--- config.mk ---
export PLATFORM = asap7
export DESIGN_NAME = round_sequencer
export DESIGN_NICKNAME = d
export VERILOG_FILES = /design/src/rtl/round_sequencer.sv
export SDC_FILE = /design/constraint.sdc
export NUM_CORES = 1
export LEC_CHECK = 0
export ABC_AREA = 1
export BUFFER_PORTS_ARGS = -buffer_cell BUFx2_ASAP7_75t_R
export CAP_MARGIN = 0
export CORE_MARGIN = 1
export CORE_UTILIZATION = 64
export CORNER = WC
export DETAILED_ROUTE_END_ITERATION = 8
export PLACE_DENSITY = 0.86
export SETUP_SLACK_MARGIN = 20.0
export SYNTH_ARGS = -nofsm -noshare
export SYNTH_HDL_FRONTEND = slang
export SYNTH_SLANG_ARGS = --single-unit
--- constraint.sdc ---
# times in ps, capacitances in fF
create_clock -name clk -period 1460 [get_ports clk]
set_input_delay 146 -clock clk [delete_from_list [all_inputs] [get_ports clk]]
set_output_delay 146 -clock clk [all_outputs]
set_load 0.5 [all_outputs]
--- src/rtl/round_sequencer.sv ---
// rtl/round_sequencer.sv - guess-the-number round FSM feeding the seven-segment display controller
module round_sequencer #(
  parameter logic [7:0]  SEED        = 8'hA5,
  parameter logic [15:0] RESULT_HOLD = 16'd50000
) (
  input  logic       clk,
  input  logic       rst,
  input  logic       start,
  input  logic       submit,
  input  logic [7:0] guess,
  input  logic       disp_done,
  output logic [7:0] disp_value,
  output logic       disp_trigger,
  output logic       correct,
  output logic       wrong,
  output logic [7:0] score,
  output logic [7:0] best,
  output logic       busy
);

  typedef enum logic [2:0] {
    S_IDLE,
    S_GEN,
    S_SHOW,
    S_WAIT_DISP,
    S_WAIT_GUESS,
    S_RESULT
  } state_t;

  // An all-zero seed would lock the LFSR, so it is replaced by 1.
  localparam logic [7:0]  SEED_EFF = (SEED == 8'h00) ? 8'h01 : SEED;
  localparam logic [7:0]  LFSR_MASK = 8'hB8;
  localparam logic [15:0] HOLD_LOAD = RESULT_HOLD - 16'd1;

  state_t      state_q, state_d;
  logic [7:0]  lfsr_q, lfsr_d;
  logic [7:0]  target_q, target_d;
  logic [7:0]  disp_value_q, disp_value_d;
  logic        disp_trigger_q, disp_trigger_d;
  logic        correct_q, correct_d;
  logic        wrong_q, wrong_d;
  logic [7:0]  score_q, score_d;
  logic [7:0]  best_q, best_d;
  logic        busy_q, busy_d;
  logic [15:0] hold_q, hold_d;
  logic        start_prev_q, start_prev_d;
  logic        submit_prev_q, submit_prev_d;
  logic        done_prev_q, done_prev_d;

  logic        start_rise;
  logic        submit_rise;
  logic        done_rise;
  logic [7:0]  score_inc;

  assign start_rise  = start & ~start_prev_q;
  assign submit_rise = submit & ~submit_prev_q;
  assign done_rise   = disp_done & ~done_prev_q;

  // Next-state, LFSR step, score bookkeeping and registered outputs.
  always_comb begin
    state_d        = state_q;
    lfsr_d         = lfsr_q[0] ? ((lfsr_q >> 1) ^ LFSR_MASK) : (lfsr_q >> 1);
    target_d       = target_q;
    disp_value_d   = disp_value_q;
    disp_trigger_d = 1'b0;
    correct_d      = correct_q;
    wrong_d        = wrong_q;
    score_d        = score_q;
    best_d         = best_q;
    hold_d         = hold_q;
    start_prev_d   = start;
    submit_prev_d  = submit;
    done_prev_d    = disp_done;
    score_inc      = (score_q == 8'hFF) ? 8'hFF : score_q + 8'd1;

    case (state_q)
      S_IDLE: begin
        if (start_rise) state_d = S_GEN;
      end
      S_GEN: begin
        target_d       = lfsr_q;
        disp_value_d   = lfsr_q;
        disp_trigger_d = 1'b1;
        state_d        = S_SHOW;
      end
      S_SHOW: begin
        state_d = S_WAIT_DISP;
      end
      S_WAIT_DISP: begin
        // A submit edge here is deliberately dropped, even if it coincides with done.
        if (done_rise) state_d = S_WAIT_GUESS;
      end
      S_WAIT_GUESS: begin
        if (submit_rise) begin
          hold_d  = HOLD_LOAD;
          state_d = S_RESULT;
          if (guess == target_q) begin
            correct_d = 1'b1;
            score_d   = score_inc;
            best_d    = (score_inc > best_q) ? score_inc : best_q;
          end else begin
            wrong_d = 1'b1;
            score_d = 8'd0;
            best_d  = (score_q > best_q) ? score_q : best_q;
          end
        end
      end
      S_RESULT: begin
        if (hold_q == 16'd0) begin
          correct_d = 1'b0;
          wrong_d   = 1'b0;
          state_d   = correct_q ? S_GEN : S_IDLE;
        end else begin
          hold_d = hold_q - 16'd1;
        end
      end
      default: state_d = S_IDLE;
    endcase

    busy_d = (state_d != S_IDLE);
  end

  // State register with synchronous active-low reset; edge detectors reset high.
  always_ff @(posedge clk) begin
    if (!rst) begin
      state_q        <= S_IDLE;
      lfsr_q         <= SEED_EFF;
      target_q       <= 8'd0;
      disp_value_q   <= 8'd0;
      disp_trigger_q <= 1'b0;
      correct_q      <= 1'b0;
      wrong_q        <= 1'b0;
      score_q        <= 8'd0;
      best_q         <= 8'd0;
      busy_q         <= 1'b0;
      hold_q         <= 16'd0;
      start_prev_q   <= 1'b1;
      submit_prev_q  <= 1'b1;
      done_prev_q    <= 1'b1;
    end else begin
      state_q        <= state_d;
      lfsr_q         <= lfsr_d;
      target_q       <= target_d;
      disp_value_q   <= disp_value_d;
      disp_trigger_q <= disp_trigger_d;
      correct_q      <= correct_d;
      wrong_q        <= wrong_d;
      score_q        <= score_d;
      best_q         <= best_d;
      busy_q         <= busy_d;
      hold_q         <= hold_d;
      start_prev_q   <= start_prev_d;
      submit_prev_q  <= submit_prev_d;
      done_prev_q    <= done_prev_d;
    end
  end

  assign disp_value   = disp_value_q;
  assign disp_trigger = disp_trigger_q;
  assign correct      = correct_q;
  assign wrong        = wrong_q;
  assign score        = score_q;
  assign best         = best_q;
  assign busy         = busy_q;

endmodule

# [Word level (Yosys, flattened, before mapping)]
# Cells that the tools add are included.
[op_classes] addsub=2 magnitude_cmp=2 eq_ne=13 mux=23 bitwise=7 n_reduce_logical=10
[ops] cell="8-bit two-way mux" n=6
[ops] cell="16-bit two-way mux" n=2
[ops] cell="16-bit case mux with 2 select lines" n=1
[ops] cell="3-bit case mux with 6 select lines" n=1
[ops] cell="8-bit > comparator" n=2
[ops] cell="16-bit zero test" n=1
[ops] cell="16-bit by 1-bit subtractor with 16-bit output (second input constant)" n=1
[ops] cell="3-bit two-way mux" n=4
[ops] cell="4-bit AND reduction" n=3
[ops] cell="2-bit inequality test (second input constant)" n=5
[ops] cell="8-bit by 1-bit adder with 8-bit output (second input constant)" n=1
[ops] cell="8-bit equality test" n=1
[ops] cell="8-bit equality test (second input constant)" n=1
[ops] cell="1-bit two-way mux" n=7
[ops] cell="3-bit by 2-bit equality test with 1-bit output (second input constant)" n=2
[ops] cell="3-bit equality test (second input constant)" n=2
[ops] cell="3-bit NOT with 4-bit output" n=1
[ops] cell="1-bit case mux with 2 select lines" n=2
[ops] cell="2-bit nonzero test" n=2
[ops] cell="1-bit bitwise AND" n=3
[ops] cell="3-bit by 1-bit equality test with 1-bit output (second input constant)" n=1
[ops] cell="3-bit zero test" n=1
[ops] cell="1-bit NOT" n=3
[ops] cell="3-bit AND reduction" n=1
[ops] cell="3 further kinds" n=3
[word_totals] reg_bits=58 in_bits=13 output_inout_bits=28 elab_cells=70

# [Depth between registers and ports, before layout]
# Gate-level depths: netlist (run 1).
[depth] depth_word=5 mapped_depth=14 depth_no_buf=13

# [Worst setup path after synthesis (run 1)]
# OpenSTA, ideal clock, no wires.
[synth_path] path_kind="flip-flop to flip-flop" startpoint="reg hold_q[0]" endpoint="reg busy_q, in the netlist busy" setup_ps=30.0 arrival_time_ps=520.6 t_required_ps=1430.0 setup_slack_ps=909.4 stages_incl_launch_ff=13 path_buffers=0 period_less_slack_ps=550.6 path_cell_list="DFFHQNx1 NAND2x2 NOR2x2 NAND3x2 NOR2x1 NAND2x2 NOR2x2 AND3x1 AOI21x1 NOR2x2 INVx2 OAI21x1 NAND2x1"
[synth_via] elab_chain_cells=4
[synth_rtl] element="start: declaration" line="45" source="logic [15:0] hold_q, hold_d;"
[synth_rtl] element="start signal: assignment" line="151" source="hold_q <= hold_d;"
[synth_rtl] element="16-bit zero test" line="109" source="if (hold_q == 16'd0) begin"
[synth_rtl] element="3-bit two-way mux" line="109"
[synth_rtl] element="3-bit case mux with 6 select lines" line="76" source="case (state_q)"
[synth_rtl] element="3-bit nonzero test" line="120" source="busy_d = (state_d != S_IDLE);"
[synth_rtl] element="end signal: assignment" line="150" source="busy_q <= busy_d;"
[synth_rtl] element="end: declaration" line="44" source="logic busy_q, busy_d;"
# Every way passes these cells.
# A chain may end at the register's enable or synchronous reset.

# [Worst setup path after layout (run 1)]
[layout_path] startpoint="reg score_q[1], in the netlist score[1]" endpoint="reg best_q[7], in the netlist best[7]"
[layout_via] elab_chain_cells=5 elab_cells_between_ends=10 classes_between="1 x add/sub; 2 x order compare; 2 x eq/ne; 3 x mux; 2 x reduce/logical"
[layout_rtl] element="start: declaration" line="42" source="logic [7:0] score_q, score_d;"
[layout_rtl] element="start signal: assignment" line="148" source="score_q <= score_d;"
[layout_rtl] element="8-bit by 1-bit adder with 8-bit output / 8-bit equality test (equally long branches)" line="74" source="score_inc = (score_q == 8'hFF) ? 8'hFF : score_q + 8'd1;"
[layout_rtl] element="8-bit two-way mux" line="74"
[layout_rtl] element="8-bit > comparator" line="100" source="best_d = (score_inc > best_q) ? score_inc : best_q;"
[layout_rtl] element="2-bit by 1-bit inequality test with 1-bit output (no line)"
[layout_rtl] element="4-bit AND reduction (no line)"
[layout_rtl] element="end signal: assignment" line="149" source="best_q <= best_d;"
[layout_rtl] element="end: declaration" line="43" source="logic [7:0] best_q, best_d;"
# Parallel ways exist; a longest one is shown, timed or not. The select of a mux whose other input is x is not followed.

==> flow_summary.toml, run 1 <==
[outcome]
status = "finished, final reports clean"

[critical_path]
cp_slowest_stage_delay_ps = 126
worstSetupPathType = "flip-flop to flip-flop"
cp.arrival_ps = 731
crit_family = "simple AND/OR/NAND/NOR gates"
worstSetupEndpointType = "flip-flop"
path_cells = "NOR2x2, NAND2x2, NOR2x2, INVx3, OAI21x1, XOR2x2, NOR2x1, NAND2x1, OAI21x1, AOI21x1, OAI21x1, NOR2x2"
path_max_fanout = 16
critPathSlowestCell = "DFFHQNx1"
start_kind = "flip-flop"
path_buf_inv = 1
cp_data_required_time_ps = 1529

[clocking]
clock_latency_ps = 91
tritoncts = "built"
htreeDepth = 3
clk_path_buf_depth = 2
cts_root_buf = "BUFx2"
post_cts_resized = 0
cts_setup_buffers = 0
clk_pin_slew_worst_paths_ps = 48
hold_buffers = 0
numCtsBuffers = 9
cts_sinks = 58

[routing]
drt-vias-per-instance = 6.593
wl_per_cell_um = 1.612
wirelength_um = 851
first_pass_iters = 2
drc_errors = 0
ant_nets = 0
drt-initial-drc-count = 61
vias = 3481

[grt]
m4_usage = 0.02221
use_m3 = 0.1789
grt_max_degree = 26
grt_pass1_vias = 3349
grt_pass1_wl_mm = 1.443
grt_overflow = 0
grt_usage = 0.08869
m2_usage = 0.1926
top_usage_layer = "M2"

[power_and_ir_drop]
ir_drop_mv = 0.3998
powerDensity_nw_per_um2 = 1297
power.total_mw = 0.07520
power.leakage_nw = 822.6

[timing]
clock_skew_ps = 9.273
final.setup.tns_ps = 0
rsz0062_at_grt = "no"
drv_slew = 0
slew_headroom = 0.3323
setup_viol = 0
holdWs_ps = 75.98
max_clock_freq_ghz = 1.509
timing.final.crit_share = 0.4540
hold_viol_final = 0
layout_min_cycle_time_ps = 662.9
tightest_slew_ps = 213.7

[floorplanning]
start_util = 0.6629
coreArea_um2 = 80.83
die_area_um2 = 124.3
io_pins = 41
num_rows = 33
die_w_um = 11.15
die_h_um = 11.15

[logic_synthesis]
syn-num-nets = 445
synth_area_um2 = 53.58
syn-instance-count = 432
ys_types = 34
syn_area_per_cell_um2 = 0.1240
synth-seq-cells = 58
yosysSeqAreaShare = 0.3156
yosysWarnings = 1

[place]
routabilityCongestion = 0.5320
portBuffers = 40
dp_hpwl_um = 665.4

[finish]
utilization = 0.7172
synthToLayoutAreaGrowth_pct = 8.192
n_antenna_cell = 0
num-nets-final = 470
layout-drive-gt1-share = 0.3398
final_cell_mix = "DFFHQNx1, INVx1, BUFx2"
layout_commonest_cell = "DFFHQNx1"

[min_path]
hp-class = "primary input to flip-flop"

[job]
cap_violations = 0
## through the flow
step / std cells / cell area, µm² / worst slack (ps)
2_1_floorplan: 432 / 53.58 / 909.4
6_report: 528 / 57.97 / 797.1
5_1_grt: 528 / 57.97 / 772.9
4_1_cts: 528 / 57.97 / 799.1
3_5_place_dp: 512 / 56.13 / 806.6
3_3_place_gp: 512 / 56.13 / 814.8
## worst register-to-register path, stage delays in order, from the launching register on
cell      delay (ps)
DFFHQNx1         126
NOR2x2            47
NAND2x2           55
NOR2x2            57
INVx3             30
OAI21x1           40
XOR2x2            61
NOR2x1            17
NAND2x1           20
OAI21x1           18
AOI21x1          101
OAI21x1           51
NOR2x2            20
## synthesized netlist by cell type (all sizes together)
cell    number  share of area
AND2        29          0.050
AND3        10          0.016
AND4         2         0.0038
AO21        18          0.029
AO22         4         0.0098
AO32         1         0.0022
AOI21       35          0.076
AOI211       5          0.016
AOI22        3         0.0082
AOI221       2         0.0076
BUF         28          0.045
DFFHQN      58           0.32
INV         58          0.049
NAND2       41          0.070
NAND3        3          0.011
NOR2        43          0.079
NOR3         4          0.012
OA21        23          0.044
OA211        8          0.017
OAI21       30          0.065
OR2          3         0.0049
OR3          2         0.0033
OR4          2         0.0038
XNOR2       11          0.033
XOR2         9          0.027
## worst paths after layout
check	endpoint	cells past startpoint	slack, ps	startpoint
max	best[7]	12	797	score[1]
min	done_prev_q	3	76	disp_done
min reg2reg	lfsr_q[0]	1	78	lfsr_q[1]
max reg2reg	best[7]	12	797	score[1]
## area by class of cell
class	instances	area, µm²
Tap cell	66	1.925
Fill cell	421	22.86
Timing Repair Buffer	42	3.062
Clock inverter	2	0.1458
Clock buffer	14	1.691
Sequential cell	58	16.91
Multi-Input combinational cell	288	31.62
Inverter	58	2.610
## routing by layer
| metal | wire length, µm | part of all wire |
|---|---|---|
| M4 | 66 | 0.078 |
| M6 | 0 | 0 |
| M3 | 417 | 0.49 |
| M5 | 33 | 0.039 |
| M7 | 0 | 0 |
| M2 | 333 | 0.39 |
## registers in the layout, indices dropped and copies added (netlist names), 3 cells and up
signal	count
hold_q	16
best	8
disp_value	8
lfsr_q	8
score	8
state_q	3
## power by group
group	switching, mW	internal [mW]	total, mW
Sequential	0.000872	0.0381	0.0391
Combinational	0.00260	0.00294	0.00618
Clock	0.0133	0.0166	0.0299
## cell families (layout without fill, tap and decap cells)
group | Yosys count | count (layout) | synth area share
and+or+nand+nor | 139 | 139 | 0.2541
AOI/OAI and AO/OA | 129 | 129 | 0.2762
buffers and inverters | 86 | 116 | 0.09415
DFF | 58 | 58 | 0.3156
xor gates and xnor gates | 20 | 20 | 0.05986
Note: power is estimated with default switching activity, not from simulation.
==> inputs of run 2 (changes only) <==
- ABC_AREA: 1 -> 0
- CORE_UTILIZATION: 64 -> 54
- PLACE_DENSITY: 0.86 -> 0.78
- clock period: 1460 -> 580 ps (I/O delays scaled with it)
==> flow_summary.toml, run 2 <==
[timing]
hold_viol_final = 0
rsz0062_at_grt = "yes"
timing.final.crit_share = 0.9608
fin_ws_ps = 22.71
final.setup.tns_ps = 0
slew_headroom = 0.3258
clock_skew_ps = 8.780
drv_slew = 0
layout_min_cycle_time_ps = 557.3
max_clock_freq_ghz = 1.794
holdWs_ps = 8.605
setup_viol = 0
tightest_slew_ps = 215.8

[finish]
num-nets-final = 470
largest-register = "hold_q"
fill_cells = 509
largest_reg_flops = 16
instances_no_fill = 534
layout_commonest_cell = "BUFx2"
final_area_um2 = 58.26
utilization = 0.6133
final_cell_mix = "BUFx2, DFFHQNx1, NAND2x1"
layout-drive-gt1-share = 0.4242
n_antenna_cell = 0
synthToLayoutAreaGrowth_pct = 11.84

[critical_path]
start_kind = "flip-flop"
cp.arrival_ps = 633
worstSetupPathType = "flip-flop to flip-flop"
worstSetupEndpointType = "flip-flop"
cp_data_required_time_ps = 656
path_max_fanout = 5

[grt]
grt_overflow = 0
grt_pass1_wl_mm = 1.593
grt_pass1_vias = 3581
grt_usage = 0.08888
grt_max_degree = 42

[clocking]
tritoncts = "built"
numCtsBuffers = 9
cts_root_buf = "BUFx2"
htreeDepth = 3
clock_latency_ps = 96
clk_path_buf_depth = 2
clk_pin_slew_worst_paths_ps = 52
cts_sinks = 58

[place]
portBuffers = 40
dp_hpwl_um = 709.2
pre_cts_slack_ps = 25.30
routabilityCongestion = 0.5486
place_area_um2 = 54.86
dp.cells = 509

[power_and_ir_drop]
powerDensity_nw_per_um2 = 3742
power.leakage_nw = 872.1
ir_drop_mv = 1.608
power.total_mw = 0.2180

[logic_synthesis]
synth_comb_area_leader = "simple AND/OR/NAND/NOR gates"
synthFlopType = "DFFHQNx1"
synthAdderAreaFrac = 0.007557
synth_compound_area_frac = 0.2491
ys_types = 38
synthTopCellsByCount = "DFFHQNx1, NAND2x1, INVx1, BUFx2, OA211x2"
yosysSeqAreaShare = 0.3247
syn_area_per_cell_um2 = 0.1232
synth-seq-cells = 58
yosysWarnings = 1
synthArstFlopShare = 0
syn-instance-count = 423
yosysMostFrequentCell = "DFFHQNx1"
syn-num-nets = 436
synthSimpleGateAreaFrac = 0.2636
synthTopCellsByArea = "DFFHQNx1, OA211x2, NAND2x1, BUFx2, AO21x1"
synth-xor-area-share = 0.04618
synth_area_um2 = 52.09
synth_top_area_frac = 0.3247
synth_top_area_cell = "DFFHQNx1"

[floorplanning]
die_h_um = 11.82
num_rows = 36
io_pins = 41
start_util = 0.5483
die_w_um = 11.82
die_area_um2 = 139.7
coreArea_um2 = 95.00

[routing]
drt-initial-drc-count = 141
wirelength_um = 975
ant_nets = 0
drt-vias-per-instance = 7.116
first_pass_iters = 4
wl_per_cell_um = 1.826
drc_errors = 0
vias = 3800

[outcome]
status = "finished, final reports clean"

[job]
cap_violations = 0

[min_path]
hp-class = "primary input to flip-flop"
run 2: report_power, final:
part           leakage [nW]  internal (mW)  switching (mW)
clock network          50.7         0.0674          0.0376
registers               154         0.0960         0.00220
logic                   667        0.00811         0.00576
total                   872          0.172          0.0456
run 2: final timing paths:
| kind | startpoint | cells after the start | slack, ps | endpoint |
|---|---|---|---|---|
| worst max-delay path | score[4] | 8 | 23 | best[6] |
| worst min-delay path | start | 4 | 9 | start_prev_q |
| worst max register to register | score[4] | 8 | 23 | best[6] |
| worst min register to register | lfsr_q[3] | 1 | 72 | lfsr_q[2] |
run 2: cells by family (layout without fill, tap and decap cells):
logic type,after synthesis,count (layout)
fa+ha+maj,3,3
flops,58,58
compound gates,116,118
buf+inv,85,122
xor+xnor,15,15
simple gates,146,146
run 2: area by class of cell:
cell class | count | area, µm² | share of cell area
clock inverters | 1 | 0.1166 | 0.002002
flip-flops and latches | 58 | 16.91 | 0.2903
inverters | 39 | 1.735 | 0.02978
repair buffers | 67 | 5.161 | 0.08859
well taps | 72 | 2.100 | 0.03604
multi-input cells | 282 | 29.74 | 0.5105
clock buffers | 15 | 2.493 | 0.04279
run 2: metal layers:
layer  global-route usage  part of all wire  wire length [µm]  up-vias
M3                 0.1802              0.50               489      194
M1                      -                 -                 -     1527
M7                      0                 0                 0        -
M2                 0.1948              0.37               362     2033
M6                      0                 0                 0        0
M4                0.02413             0.080                78       46
M5                0.03614             0.045                44        0
run 2: worst max-delay path: stages, from the launching register on:
cell	delay, ps
DFFHQNx1	94
OR5x1	97
OR5x1	76
OA211x2	58
AOI21x1	29
AND4x1	55
OA211x2	58
OA211x2	45
AO21x2	25
run 2: timing repair:
action | in CTS | in global routing
endpoints found under the setup margin | 8 | 8
gates cloned | 1 | 1
hold buffers | 3 | 0
pin swaps | 3 | 6
setup buffers | 3 | 1
endpoints found under the hold margin | 3 | 0
gates resized for setup | 0 | 1
==> inputs of run 3 (changes only) <==
- SETUP_SLACK_MARGIN: 20.0 -> 30.0
==> flow_summary.toml, run 3 (same netlist as run 2, synthesis figures left out) <==
[place]
dp_hpwl_um = 709.2
place_area_um2 = 54.86
portBuffers = 40
dp.cells = 509
routabilityCongestion = 0.5486

[timing]
max_clock_freq_ghz = 1.797
timing.final.crit_share = 0.9593
setup_viol = 0
tightest_slew_ps = 215.1
rsz0062_at_grt = "yes"
layout_min_cycle_time_ps = 556.4
slew_headroom = 0.3278
final.setup.tns_ps = 0
drv_slew = 0
hold_viol_final = 0
holdWs_ps = 8.633
clock_skew_ps = 8.775

[critical_path]
worstSetupPathType = "flip-flop to flip-flop"
cp_slowest_stage_delay_ps = 97
start_kind = "flip-flop"
r2r_setup_slack_ps = 24
rr_worst_depth = 8
crit_top_cell = "OA211x2"
regToRegStartpoint = "score[4]"
worstSetupEndpointType = "flip-flop"
cp_data_required_time_ps = 656
r2r-end = "best[6]"
path_cells = "OR5x1, OR5x1, OA211x2, AOI21x1, AND4x1, OA211x2, OA211x2, AO21x2"
cp-endpoint = "best[6]"
path_max_fanout = 5
critPathSlowestCell = "OR5x1"
cp.arrival_ps = 632
crit_start = "score[4]"

[clocking]
numCtsBuffers = 9
htreeDepth = 3
tritoncts = "built"
clk_path_buf_depth = 2
cts_sinks = 58
cts_root_buf = "BUFx2"
clock_latency_ps = 96
clk_pin_slew_worst_paths_ps = 52

[finish]
final_area_um2 = 58.32
utilization = 0.6139
largest_reg_flops = 16
synthToLayoutAreaGrowth_pct = 11.95
final_cell_mix = "BUFx2, DFFHQNx1, NAND2x1"
layout_commonest_cell = "BUFx2"
num-nets-final = 470
n_antenna_cell = 0
largest-register = "hold_q"
layout-drive-gt1-share = 0.4264
instances_no_fill = 534

[routing]
vias = 3791
drc_errors = 0
ant_nets = 0
m3RoutedLength_um = 486
wl_per_cell_um = 1.833
wl_m2_um = 364
drt-initial-drc-count = 118
drt-vias-per-instance = 7.099
wl_m4_um = 81
first_pass_iters = 3
wirelength_um = 979

[job]
cap_violations = 0

[floorplanning]
coreArea_um2 = 95.00
die_h_um = 11.82
die_w_um = 11.82
start_util = 0.5483
io_pins = 41
num_rows = 36
die_area_um2 = 139.7

[grt]
grt_pass1_wl_mm = 1.604
grt_pass1_vias = 3608
grt_overflow = 0
grt_max_degree = 42
grt_usage = 0.08950

[power_and_ir_drop]
powerDensity_nw_per_um2 = 3737
ir_drop_mv = 1.609
power.leakage_nw = 874.0

[outcome]
status = "finished, final reports clean"

[min_path]
hp-class = "primary input to flip-flop"
run 3: changes by cell type in the layout (fill, tap and decap cells not counted):
cell	change
NAND2x2	+1
NAND2x1	-1
run 3: metrics by stage:
stage                     worst slack (ps)  power (mW)
after global placement               31.51      0.1165
after detailed placement             25.30      0.1168
after floorplan                      7.501      0.1143
after CTS                            26.49      0.2181
final                                23.63      0.2180
after global routing                 15.20      0.2227
run 3: power breakdown:
group / total [mW] / switching, mW / internal [mW] / leakage (nW)
clock: 0.105 / 0.0376 / 0.0674 / 50.7
sequential: 0.0984 / 0.00220 / 0.0960 / 154
combinational: 0.0145 / 0.00574 / 0.00811 / 669
run 3: layout make-up:
cell class / instances / area, µm²
multi-input combinational: 282 / 29.80
inverter: 39 / 1.735
fill: 510 / 36.68
clock inverter: 1 / 0.1166
sequential: 58 / 16.91
clock buffer: 15 / 2.493
tap: 72 / 2.100
timing repair buffer: 67 / 5.161
run 3: per-layer routing:
layer | up-vias | GRT usage | part of all wire
M1 | 1527 | - | -
M2 | 2022 | 0.1969 | 0.37
M3 | 193 | 0.1804 | 0.50
M4 | 49 | 0.02384 | 0.083
M5 | 0 | 0.03735 | 0.047
M6 | 0 | 0 | 0
M7 | - | 0 | 0
run 3: critical path, delay by kind of cell, from the launching register on:
family	cells	cell delay (ps)
simple gates	3	228
compound gates	5	214
flops	1	94
run 3: how the worst min path moves through the flow:
| stage | to | cells after the start | start | slack (ps) |
|---|---|---|---|---|
| 6_report | start_prev_q | 4 | start | 9 |
| 4_1_cts | start_prev_q | 4 | start | 8 |
| 3_5_place_dp | lfsr_q[0] | 1 | lfsr_q[1] | 81 |
| 5_1_grt | start_prev_q | 4 | start | 0.6 |
| 3_3_place_gp | lfsr_q[2] | 1 | lfsr_q[3] | 78 |
| 2_1_floorplan | done_prev_q | 2 | disp_done | 63 |
run 3: repair_timing:
action	CTS	global route
hold buffers	3	0
endpoints found under the setup margin	8	9
gates resized for setup	0	2
endpoints found under the hold margin	3	0
setup buffers	3	1
pin swaps	5	5
gates cloned	2	0
